$ cat config.mk
export PLATFORM = ihp-sg13g2
export DESIGN_NAME = event_edge_reporter
export DESIGN_NICKNAME = d
export VERILOG_FILES = /design/src/rtl/event_edge_pkg.sv /design/src/rtl/event_fifo.sv /design/src/rtl/event_edge_reporter.sv
export SDC_FILE = /design/constraint.sdc
export NUM_CORES = 1
export LEC_CHECK = 0
export ABC_AREA = 1
export BUFFER_PORTS_ARGS = -buffer_cell sg13g2_buf_2
export CAP_MARGIN = 20
export CORE_MARGIN = 20
export CORE_UTILIZATION = 38
export DETAILED_ROUTE_END_ITERATION = 6
export GPL_ROUTABILITY_DRIVEN = 0
export PLACE_DENSITY_LB_ADDON = 0.15
export RECOVER_POWER = 50
export SYNTH_ARGS = -nofsm -noshare
export SYNTH_HDL_FRONTEND = slang
export SYNTH_SLANG_ARGS = --single-unit
$ cat constraint.sdc
create_clock -name clk -period 1.7 [get_ports clk]
set_clock_uncertainty 0.2 [all_clocks]
set_input_delay 0.17 -clock clk [delete_from_list [all_inputs] [get_ports clk]]
set_output_delay 0.17 -clock clk [all_outputs]
set_load 0.02 [all_outputs]
$ cat src/rtl/event_edge_pkg.sv
// event_edge_pkg: shared record type and default sizes for the edge reporter
package event_edge_pkg;
  localparam int N_EV_D = 4;
  localparam int DEPTH_D = 4;
  localparam int TS_W_D = 8;
  localparam int IDX_W = $clog2(N_EV_D);
  localparam int CNT_W = $clog2(DEPTH_D) + 1;
  typedef struct packed {
    logic [IDX_W-1:0]  idx;
    logic              rise;
    logic [TS_W_D-1:0] ts;
  } ev_rec_t;
endpackage

$ cat src/rtl/event_fifo.sv
// event_fifo: synchronous record FIFO; head output reads zero while empty
module event_fifo
  import event_edge_pkg::*;
#(
  parameter type T = ev_rec_t,
  parameter int DEPTH = DEPTH_D,
  localparam int AW = $clog2(DEPTH),
  localparam int CW = AW + 1
) (
  input  logic          clk,
  input  logic          rst,
  input  logic          i_push,
  input  T              i_din,
  input  logic          i_pop,
  output T              o_dout,
  output logic          o_full,
  output logic          o_empty,
  output logic [CW-1:0] o_count
);
  T r_mem [DEPTH];
  logic [AW-1:0] r_wp, r_rp;
  logic [CW-1:0] r_cnt;
  logic w_pop;
  assign w_pop = i_pop && !o_empty;
  assign o_empty = r_cnt == '0;
  assign o_full = r_cnt == CW'(DEPTH);
  assign o_count = r_cnt;
  assign o_dout = o_empty ? '0 : r_mem[r_rp];
  always_ff @(posedge clk)
    if (i_push) r_mem[r_wp] <= i_din;
  always_ff @(posedge clk or posedge rst)
    if (rst) begin
      r_wp <= '0;
      r_rp <= '0;
      r_cnt <= '0;
    end else begin
      if (i_push) r_wp <= r_wp + AW'(1);
      if (w_pop) r_rp <= r_rp + AW'(1);
      r_cnt <= r_cnt + CW'(i_push) - CW'(w_pop);
    end
endmodule

$ cat src/rtl/event_edge_reporter.sv
// event_edge_reporter: turns level transitions on ev into timestamped records
// drained through a valid/ready FIFO, one record serviced per cycle.
module event_edge_reporter
  import event_edge_pkg::*;
#(
  parameter int N_EV = N_EV_D,
  parameter int DEPTH = DEPTH_D,
  parameter int TS_W = TS_W_D,
  localparam int IW = $clog2(N_EV),
  localparam int CW = $clog2(DEPTH) + 1
) (
  input  logic            clk,
  input  logic            rst,
  input  logic [N_EV-1:0] ev,
  output logic            rec_valid,
  input  logic            rec_ready,
  output logic [IW-1:0]   rec_idx,
  output logic            rec_rise,
  output logic [TS_W-1:0] rec_ts,
  output logic [CW-1:0]   count,
  output logic            overflow
);
  typedef struct packed {
    logic [IW-1:0]   idx;
    logic            rise;
    logic [TS_W-1:0] ts;
  } rec_t;
  logic [N_EV-1:0] r_ev_q, r_pend, r_pend_lvl;
  logic [TS_W-1:0] r_ts;
  logic r_ovf;
  logic [N_EV-1:0] w_chg, w_cand, w_lvl, w_svc;
  logic [IW-1:0] w_idx;
  logic w_any, w_full, w_empty, w_pop, w_push, w_lost;
  rec_t w_head, w_rec;
  assign w_chg = ev ^ r_ev_q;
  assign w_cand = r_pend | w_chg;
  assign w_lvl = (r_pend & r_pend_lvl) | (~r_pend & ev);
  always_comb begin
    w_idx = '0;
    w_any = 1'b0;
    for (int i = N_EV - 1; i >= 0; i--)
      if (w_cand[i]) begin
        w_idx = IW'(i);
        w_any = 1'b1;
      end
  end
  assign w_pop = rec_valid && rec_ready;
  assign w_push = w_any && (!w_full || w_pop);
  assign w_svc = w_push ? (N_EV'(1) << w_idx) : '0;
  // a fresh edge landing on a still-pending, unserviced channel is dropped
  assign w_lost = |(w_chg & r_pend & ~w_svc);
  assign w_rec = '{idx: w_idx, rise: w_lvl[w_idx], ts: r_ts};
  always_ff @(posedge clk or posedge rst)
    if (rst) begin
      r_ev_q <= '0;
      r_pend <= '0;
      r_pend_lvl <= '0;
      r_ts <= '0;
      r_ovf <= 1'b0;
    end else begin
      r_ev_q <= ev;
      r_pend <= w_cand & ~w_svc;
      r_pend_lvl <= w_lvl;
      r_ts <= r_ts + TS_W'(1);
      r_ovf <= r_ovf | w_lost;
    end
  event_fifo #(.T(rec_t), .DEPTH(DEPTH)) u_fifo (
    .clk(clk),
    .rst(rst),
    .i_push(w_push),
    .i_din(w_rec),
    .i_pop(w_pop),
    .o_dout(w_head),
    .o_full(w_full),
    .o_empty(w_empty),
    .o_count(count)
  );
  assign rec_valid = !w_empty;
  assign rec_idx = w_head.idx;
  assign rec_rise = w_head.rise;
  assign rec_ts = w_head.ts;
  assign overflow = r_ovf;
endmodule

==> impl_metrics.tcl, run 1 <==
set metrics [dict create \
    remaining_drc_errors 0 \
    antenna_found_initial 0 \
    synth_mux_area_share_pct 0.8785 \
    cts_buffer_depth 2 \
    grt_max_degree 17 \
    synth_area_leaders "dfrbpq_1, o21ai_1, nand2_1, inv_1, a21oi_1" \
    numCtsBuffers 17 \
    io_buffers 22 \
    netlist_area_mm2 0.006196 \
    wl_per_cell_um 19.93 \
    worstPathArrival_ns 1.64 \
    die_width_um 167.7 \
    synth-xor-area-share_pct 3.514 \
    gr-total-overflow 0 \
    startpoint_type "primary input" \
    start_util_pct 39.05 \
    root_buffer "buf_4" \
    core-area_mm2 0.01587 \
    min_path_type "reg -> reg" \
    synth.avg_cell_area_um2 16.48 \
    drv_slew 0 \
    area_delta_synth_final_pct 18.51 \
    required_ns 1.72 \
    cts_sinks 72 \
    final.min_clock_period_ns 1.621 \
    final.period_utilization_pct 95.37 \
    r2r-start "r_ev_q[3]" \
    ys_types 26 \
    rows 33 \
    worst-path-max-fanout 8 \
    place_hpwl_mm 7.413 \
    synth_comb_area_leader "simple AND/OR/NAND/NOR gates" \
    ant_nets 0 \
    grt_pass1_vias 2655 \
    drive_gt1_share_pct 10.73 \
    ys_warn_count 1 \
    vias 2567 \
    slew_headroom_pct 90.53 \
    crit_path_end_kind "register" \
    clk_latency_ns 0.33 \
    setup_tns_ns 0 \
    crit_buf_inv 4 \
    reg2reg_slack_ns 0.19 \
    drv_cap 0 \
    synth_top_cell_by_area "dfrbpq_1" \
    worstSetupStartpoint "ev[3]" \
    pwr_density_cell_mw_per_mm2 844.2 \
    synth.top_cell.area_share_pct 56.93 \
    rsz0062_at_grt "false" \
    synth-seq-cells 72 \
    r2r-end "u_fifo.r_mem[0][8]" \
    synthSimpleGateAreaFrac_pct 16.19 \
    leakagePower_nw 568.1 \
    fin_util_pct 46.28 \
    viasPerCell 5.196 \
    synth_cells 376 \
    critical_path.max_stage_delay_ns 0.36 \
    synth_compound_area_share_pct 14.58 \
    final_cell_mix "dfrbpq_1, nand2_1, o21ai_1" \
    clk_pin_slew_ns 0.03 \
    grt_usage_pct 4.994 \
    n_antenna_cell 0 \
    grt_pass1_wl_mm 15.71 \
    die_y_um 167.7 \
    fill_cells 947 \
    drt_wl_total_mm 9.845 \
    vdd_drop_max_mv 12.14 \
    cp_cell_sequence "dlygate4sd3_1, buf_2, xnor2_1, nand2b_1, nor2_2, nand2_2, nand4_1, buf_1, buf_2, nand2b_1, nand2_1" \
    layout_commonest_cell "dfrbpq_1" \
    seq_area_frac_synth_pct 56.93 \
    reg2regPathDepth 9 \
    crit_path_end "u_fifo.r_mem[0][8]" \
    status "complete, but fails checks" \
    drtIter0Drc 111 \
    die-area_mm2 0.02812 \
    drv_fanout 1 \
    nWellTaps 0 \
    cp.depth 11 \
    hold_violations 0 \
    finalNetCount 495 \
    dr.pass1.iters 4 \
    cts_max_level 4 \
    tightestPinTransition_ns 0.2375 \
    violations "max-fanout violations" \
    crit_type "in -> reg" \
    cpMaxStageDelayCell "dlygate4sd3_1" \
    ioPinCount 23 \
    crit_family "buffers and inverters" \
    cts_tree "built" \
    fmax_mhz 616.8 \
    finalSetupViolCount 0 \
]
## registers in the layout, summed over array words and instances (netlist names)
| name | cells |
|---|---|
| u_fifo.r_mem | 44 |
| u_fifo.r_rp | 2 |
| r_ev_q | 4 |
| r_ts | 8 |
| u_fifo.r_wp | 2 |
| r_pend | 4 |
| u_fifo.o_count | 3 |
| r_pend_lvl | 4 |
| overflow | 1 |
## worst min path at each step
stage / startpoint / endpoint / depth (start not counted)
floorplan: ev[0] / r_ev_q[0] / 0
global placement: ev[3] / r_ev_q[3] / 1
detailed placement: ev[0] / r_ev_q[0] / 1
CTS: r_ts[3] / u_fifo.r_mem[3][3] / 2
global route: u_fifo.r_mem[0][5] / u_fifo.r_mem[0][5] / 2
finish: r_ts[3] / u_fifo.r_mem[3][3] / 2
## routing by layer
metal | wire [µm] | up-vias | global-route usage [%]
Metal3 | 4506 | 16 | 8.363
Metal4 | 144 | 0 | 0
Metal5 | 0 | - | 0
Metal2 | 5194 | 1090 | 12.03
Metal1 | - | 1461 | -
## logic make-up after synthesis
group	Yosys count
DFF	72
and+or+nand+nor	122
xor gates and xnor gates	15
buffers and inverters	67
muxes	3
other	1
AOI/OAI and AO/OA	96
## stage by stage
| step | std cells | hold WS [ns] | worst slack, ns | power (mW) | area, µm² |
|---|---|---|---|---|---|
| floorplan | 419 | 0.002230 | 0.4203 | 4.481 | 6508 |
| global placement | 460 | 0.07756 | 0.1157 | 4.993 | 6764 |
| detailed placement | 460 | 0.07959 | 0.08547 | 5.016 | 6764 |
| CTS | 491 | 0.09125 | 0.01768 | 6.222 | 7299 |
| global route | 494 | 0.09831 | 0.0005602 | 6.587 | 7343 |
| finish | 494 | 0.08932 | 0.07872 | 6.199 | 7343 |
## cells in the mapped netlist (all sizes together)
cell / n
xor2: 1
nand2b: 10
nor2b: 2
nor2: 14
a21oi: 26
nand4: 5
xnor2: 14
a21o: 9
nor3: 4
nand3: 12
nand2: 71
inv: 49
mux2: 3
nand3b: 2
buf: 18
o21ai: 61
tiehi: 1
and2: 2
dfrbpq: 72
## tightest hold or removal path, stage by stage (launching register included)
cell      delay, ns
dfrbpq_1       0.18
nand2_1        0.04
o21ai_1        0.04
## layout make-up
class / instances / area, µm² / area share (%)
Multi-Input combinational cell: 236 / 2186 / 29.78
Clock inverter: 8 / 43.55 / 0.5930
Tie cell: 44 / 319.3 / 4.349
Clock buffer: 17 / 391.9 / 5.337
Timing Repair Buffer: 68 / 606.0 / 8.253
Sequential cell: 72 / 3529 / 48.06
Inverter: 49 / 266.7 / 3.632
## where the power goes
part           switching (mW)  internal, mW
clock network           0.454         0.722
logic                    1.09         0.718
registers               0.191          3.02
total                    1.74          4.46
## timing repair
action                                  in CTS  in global routing
setup buffers                                0                  5
endpoints found under the setup margin       7                 29
hold buffers                                 6                  0
resized for setup                            1                  8
hold endpoints to repair                    14                  0
(Power assumes the default switching activity.)
==> inputs of run 2 (changes only) <==
--- a/config.mk
+++ b/config.mk
@@ -12,8 +12,10 @@
 export CORE_UTILIZATION = 38
 export DETAILED_ROUTE_END_ITERATION = 6
 export GPL_ROUTABILITY_DRIVEN = 0
+export HOLD_SLACK_MARGIN = 0.15
 export PLACE_DENSITY_LB_ADDON = 0.15
 export RECOVER_POWER = 50
 export SYNTH_ARGS = -nofsm -noshare
 export SYNTH_HDL_FRONTEND = slang
+export SYNTH_HIERARCHICAL = 1
 export SYNTH_SLANG_ARGS = --single-unit
==> impl_metrics.tcl, run 2 <==
set metrics [dict create \
    drtIter0Drc 127 \
    synth-seq-cells 72 \
    viasPerCell 5.115 \
    n_antenna_cell 0 \
    reg2regPathDepth 6 \
    seq_area_frac_synth_pct 56.63 \
    p_clk_share_pct 17.2 \
    worst_hold_slack_ns 0.1520 \
    synth_common_cells "dfrbpq_1, nand2_1, o21ai_1" \
    worstPathArrival_ns 1.64 \
    cts_max_level 4 \
    synth_area_leaders "dfrbpq_1, o21ai_1, nand2_1, a21oi_1, nand2b_1" \
    r2r-end "r_ts[7]" \
    gr-total-overflow 0 \
    die_width_um 168.0 \
    remaining_drc_errors 0 \
    power_frac_seq_pct 45.8 \
    synth_top_cell_by_area "dfrbpq_1" \
    pwr_density_cell_mw_per_mm2 807.2 \
    fmax_mhz 615.2 \
    synth_cells 380 \
    finalSetupViolCount 0 \
    crit_type "in -> reg" \
    cts_buffer_depth 2 \
    stdcell_count 565 \
    slew_headroom_pct 91.36 \
    wl_per_cell_um 19.36 \
    reg2reg_slack_ns 0.13 \
    crit_path_end "r_pend[3]" \
    io_buffers 22 \
    nWellTaps 0 \
    area_delta_synth_final_pct 37.98 \
    clk_pin_slew_ns 0.03 \
    ys_warn_count 4 \
    ant_nets 0 \
    numCtsBuffers 17 \
    start_util_pct 39.11 \
    violations "max-fanout violations" \
    drv_slew 0 \
    hold_violations 0 \
    final_cell_mix "dlygate4sd3_1, dfrbpq_1, nand2_1" \
    synth.top_cell.area_share_pct 56.63 \
    ioPinCount 23 \
    place_hpwl_mm 7.369 \
    antenna_found_initial 0 \
    root_buffer "buf_4" \
    grt_usage_pct 5.577 \
    die-area_mm2 0.02823 \
    grt_pass1_wl_mm 18.04 \
    grt_pass1_vias 3112 \
    synth.avg_cell_area_um2 16.39 \
    sw_frac_of_total_pct 26.95 \
    drive_gt1_share_pct 11.33 \
    postLayoutSetupSlackWorst_ns 0.07439 \
    worst-path-max-fanout 4 \
    p_comb_share_pct 37.0 \
    core-area_mm2 0.01593 \
    power.internal_mw 5.067 \
    final.min_clock_period_ns 1.626 \
    post-synth-top-count-cell "dfrbpq_1" \
    die_y_um 168.0 \
    status "complete, but fails checks" \
    cts_tree "built" \
    min_path_type "reg -> reg" \
    ys.flop_type "dfrbpq_1" \
    final.period_utilization_pct 95.62 \
    largest_register "u_fifo/r_mem" \
    largest_reg_flops 44 \
    drt_wl_total_mm 10.94 \
    crit_path_end_kind "register" \
    reg.largest.list "u_fifo/r_mem (44), r_ts (8)" \
    layout_commonest_cell "dlygate4sd3_1" \
    leakagePower_nw 514.7 \
    ys_types 25 \
    p_switching_mw 1.870 \
    worstSetupStartpoint "ev[2]" \
    fin_util_pct 53.96 \
    required_ns 1.72 \
    drv_cap 0 \
    rows 33 \
    tightestPinTransition_ns 0.2165 \
    netlist_area_mm2 0.006229 \
    r2r-start "r_ts[4]" \
    finalNetCount 566 \
    clk_latency_ns 0.33 \
    vdd_drop_max_mv 15.46 \
    dp_cells 455 \
    cts_sinks 72 \
    dr.pass1.iters 5 \
    vias 2890 \
    pre_cts_ws_ns -0.01444 \
    drv_fanout 1 \
    grt_max_degree 17 \
    startpoint_type "primary input" \
]
==> run 2: layout make-up <==
type	count	area, µm²
Timing Repair Buffer	137	1805
Fill cell	922	7332
Clock buffer	17	391.9
Tie cell	44	319.3
Inverter	43	243.1
Sequential cell	72	3529
Clock inverter	8	43.55
Multi-Input combinational cell	244	2263
==> run 2: cell families after synthesis <==
| kind of cell | after synthesis | share of synthesized area, % |
|---|---|---|
| buf+inv | 63 | 7.020 |
| xor+xnor | 18 | 4.195 |
| mux | 3 | 0.9030 |
| compound gates | 83 | 12.09 |
| other cells | 1 | 0.1165 |
| flops | 72 | 56.63 |
| simple gates | 140 | 19.05 |
==> run 2: metal layers <==
| layer | wire length, µm | GRT usage [%] |
|---|---|---|
| Metal5 | 0 | 0 |
| Metal4 | 156 | 0 |
| Metal2 | 5908 | 13.82 |
| Metal3 | 4876 | 9.039 |
==> run 2: timing repair <==
action	in CTS	in global routing
hold buffers	75	1
gates resized for setup	3	5
endpoints found under the hold margin	83	1
setup endpoints to repair	5	49
pin swaps	1	4
setup buffers	0	10
==> run 2: per-stage QoR <==
stage | power, mW | cell area, µm² | setup TNS, ns
2_1_floorplan | 4.546 | 6541 | 0
3_3_place_gp | 5.152 | 6835 | 0
3_5_place_dp | 5.176 | 6835 | -0.07802
4_1_cts | 6.909 | 8504 | 0
5_1_grt | 7.340 | 8595 | -0.01717
6_report | 6.937 | 8595 | 0
==> run 2: worst min-delay path by stage <==
stage / depth (start not counted) / start / slack, ns / endpoint
5_1_grt: 2 / r_ts[1] / 0.18 / r_ts[2]
4_1_cts: 2 / r_ts[1] / 0.15 / r_ts[2]
2_1_floorplan: 0 / ev[0] / 0.002 / r_ev_q[0]
3_3_place_gp: 1 / r_ts[7] / 0.07 / r_ts[7]
3_5_place_dp: 1 / u_fifo/r_rp[1] / 0.07 / u_fifo/r_rp[1]
6_report: 2 / r_ts[1] / 0.15 / r_ts[2]
==> run 2: power groups by stage <==
stage	clock [mW]	sequential [mW]	combinational, mW
final	1.19	3.18	2.56
after global routing	1.30	3.22	2.82
after CTS	1.22	3.18	2.51
after detailed placement	0	3.23	1.94
after global placement	0	3.22	1.93
after floorplan	0	3.19	1.35
==> run 2: worst max-delay path, stage by stage <==
cell and delay (ns):
buf_1 0.06, dlygate4sd3_1 0.39, xnor2_1 0.12, nand2_2 0.07
buf_1 0.10, nor2_1 0.15, nand3_1 0.12, and2_1 0.10
dlygate4sd3_1 0.37
==> inputs of run 3 (changes only) <==
--- a/config.mk
+++ b/config.mk
@@ -5,9 +5,9 @@
 export SDC_FILE = /design/constraint.sdc
 export NUM_CORES = 1
 export LEC_CHECK = 0
-export ABC_AREA = 1
 export BUFFER_PORTS_ARGS = -buffer_cell sg13g2_buf_2
 export CAP_MARGIN = 20
+export CORE_ASPECT_RATIO = 1.75
 export CORE_MARGIN = 20
 export CORE_UTILIZATION = 38
 export DETAILED_ROUTE_END_ITERATION = 6
==> impl_metrics.tcl, run 3 <==
set metrics [dict create \
    power.internal_mw 6.009 \
    place_hpwl_mm 7.248 \
    ys.flop_type "dfrbpq_1" \
    drv_cap 0 \
    stdcell_area_mm2 0.008584 \
    clk_pin_slew_ns 0.03 \
    die-area_mm2 0.02807 \
    synth-seq-cells 72 \
    finalSetupViolCount 0 \
    numCtsBuffers 17 \
    final_cell_mix "dfrbpq_1, dlygate4sd3_1, mux2_1" \
    slew_headroom_pct 89.43 \
    io_buffers 22 \
    final.min_clock_period_ns 1.661 \
    synth_cells 248 \
    ioPinCount 23 \
    sw_frac_of_total_pct 21.73 \
    drv_fanout 1 \
    cts_buffer_depth 2 \
    crit_type "in -> reg" \
    min_path_type "reg -> reg" \
    fin_util_pct 55.57 \
    ys_types 33 \
    p_switching_mw 1.668 \
    hold_violations 0 \
    wl_per_cell_um 26.24 \
    grt_pass1_vias 2536 \
    power_frac_seq_pct 41.5 \
    drv_slew 0 \
    largest_register "u_fifo/r_mem" \
    tightestPinTransition_ns 0.2650 \
    violations "max-fanout violations" \
    grt_usage_pct 5.863 \
    crit_family "buffers and inverters" \
    nWellTaps 0 \
    ys_warn_count 4 \
    final.period_utilization_pct 97.73 \
    seq_area_frac_synth_pct 58.15 \
    synth.avg_cell_area_um2 24.46 \
    remaining_drc_errors 0 \
    synth.top_cell.area_share_pct 58.15 \
    root_buffer "buf_8" \
    vdd_drop_max_mv 10.45 \
    ant_nets 0 \
    n_antenna_cell 0 \
    reg.largest.list "u_fifo/r_mem (44), r_ts (8)" \
    cp_cell_sequence "dlygate4sd3_1, buf_2, xor2_1, nor4_2, and2_2, a21oi_2, nand3_1, buf_4, buf_2, mux2_1" \
    crit_path_end_kind "register" \
    pwr_density_cell_mw_per_mm2 894.4 \
    placed_cell_area_mm2 0.006595 \
    post-synth-top-count-cell "dfrbpq_1" \
    grt_max_degree 17 \
    worst-path-max-fanout 5 \
    crit_buf_inv 4 \
    gr-total-overflow 0 \
    fmax_mhz 601.9 \
    power.total_mw 7.678 \
    cpMaxStageDelayCell "dlygate4sd3_1" \
    leakagePower_nw 502.6 \
    drtIter0Drc 98 \
    cts_max_level 4 \
    antenna_found_initial 0 \
    finalNetCount 423 \
    required_ns 1.67 \
    cp_common_cell "buf_2" \
    r2r-start "u_fifo/o_count[2]" \
    largest_reg_flops 44 \
    grt_pass1_wl_mm 17.38 \
    core-area_mm2 0.01545 \
    netlist_area_mm2 0.006066 \
    die_width_um 135.5 \
    clk_latency_ns 0.29 \
    synth_area_leaders "dfrbpq_1, mux2_1, mux4_1, xnor2_1, nor2b_1" \
    p_clk_share_pct 26.1 \
    viasPerCell 5.436 \
    layout_commonest_cell "dfrbpq_1" \
    critical_path.max_stage_delay_ns 0.36 \
    worstPathArrival_ns 1.63 \
    start_util_pct 39.26 \
    p_comb_share_pct 32.4 \
    area_delta_synth_final_pct 41.52 \
    worstSetupStartpoint "ev[0]" \
    die_y_um 207.1 \
    drive_gt1_share_pct 13.98 \
    rows 43 \
    cts_tree "built" \
    startpoint_type "primary input" \
    synth_common_cells "dfrbpq_1, mux2_1, nor2b_1" \
    drt_wl_total_mm 11.08 \
    vias 2294 \
    cts_sinks 72 \
    hp-start "r_ts[5]" \
    dr.pass1.iters 4 \
    synth_top_cell_by_area "dfrbpq_1" \
    status "complete, but fails checks" \
]
[run 3: power groups by stage]
| stage | Clock [mW] | Sequential [mW] | Combinational [mW] |
|---|---|---|---|
| floorplan | 0 | 3.15 | 1.49 |
| global route | 2.11 | 3.23 | 2.66 |
| detailed placement | 0 | 3.23 | 1.85 |
| global placement | 0 | 3.22 | 1.85 |
| finish | 2.01 | 3.19 | 2.48 |
| CTS | 2.04 | 3.18 | 2.41 |
[run 3: timing repair]
action | in CTS | in global routing
hold buffers | 67 | 1
pin swaps | 0 | 3
setup buffers | 0 | 2
endpoints found under the setup margin | 17 | 41
resized for setup | 2 | 17
endpoints found under the hold margin | 78 | 1
gates cloned | 0 | 0
[run 3: through the flow]
step	setup WS, ns	hold WS (ns)	TNS [ns]	instances
after floorplan	0.009562	0.002230	0	291
after CTS	0.005413	0.1539	0	419
after global routing	-0.01437	0.1823	-0.03839	422
after global placement	-0.006912	0.07966	-0.03217	327
after detailed placement	-0.04402	0.08230	-0.5779	327
final	0.03857	0.1499	0	422
[run 3: logic make-up after synthesis]
| logic type | count (synthesis) | share of synthesized area (%) |
|---|---|---|
| AO/OA/AOI/OAI | 18 | 3.021 |
| buffers and inverters | 19 | 3.679 |
| AND/OR/NAND/NOR | 63 | 9.901 |
| XOR/XNOR | 16 | 3.829 |
| multiplexers | 59 | 21.30 |
| other | 1 | 0.1197 |
| flip-flops | 72 | 58.15 |
[run 3: area by class of cell]
type | count | area, µm²
clock inverters | 8 | 43.55
repair buffers | 115 | 1562
clock buffers | 17 | 749.3
tie cells | 44 | 319.3
multi-input cells | 156 | 2321
inverters | 10 | 59.88
flip-flops and latches | 72 | 3529
fillers | 825 | 6864
[run 3: worst paths after layout]
check | endpoint | slack (ns) | depth (start not counted)
max | u_fifo/r_mem[3][6] | 0.04 | 10
max reg2reg | u_fifo/r_mem[0][9] | 0.14 | 8
min in group asynchronous | u_fifo/o_count[1] | 0.44 | 3
min reg2reg | r_ts[5] | 0.15 | 1
min | r_ts[5] | 0.15 | 1
max in group asynchronous | r_ts[3] | 0.50 | 4
[run 3: per-layer routing]
layer   vias to the layer above  GRT usage (%)  wire, µm
Metal5                        -              0         0
Metal4                        0              0        61
Metal3                        8          8.403      4427
Metal2                     1042          15.88      6586
Metal1                     1244              -         -
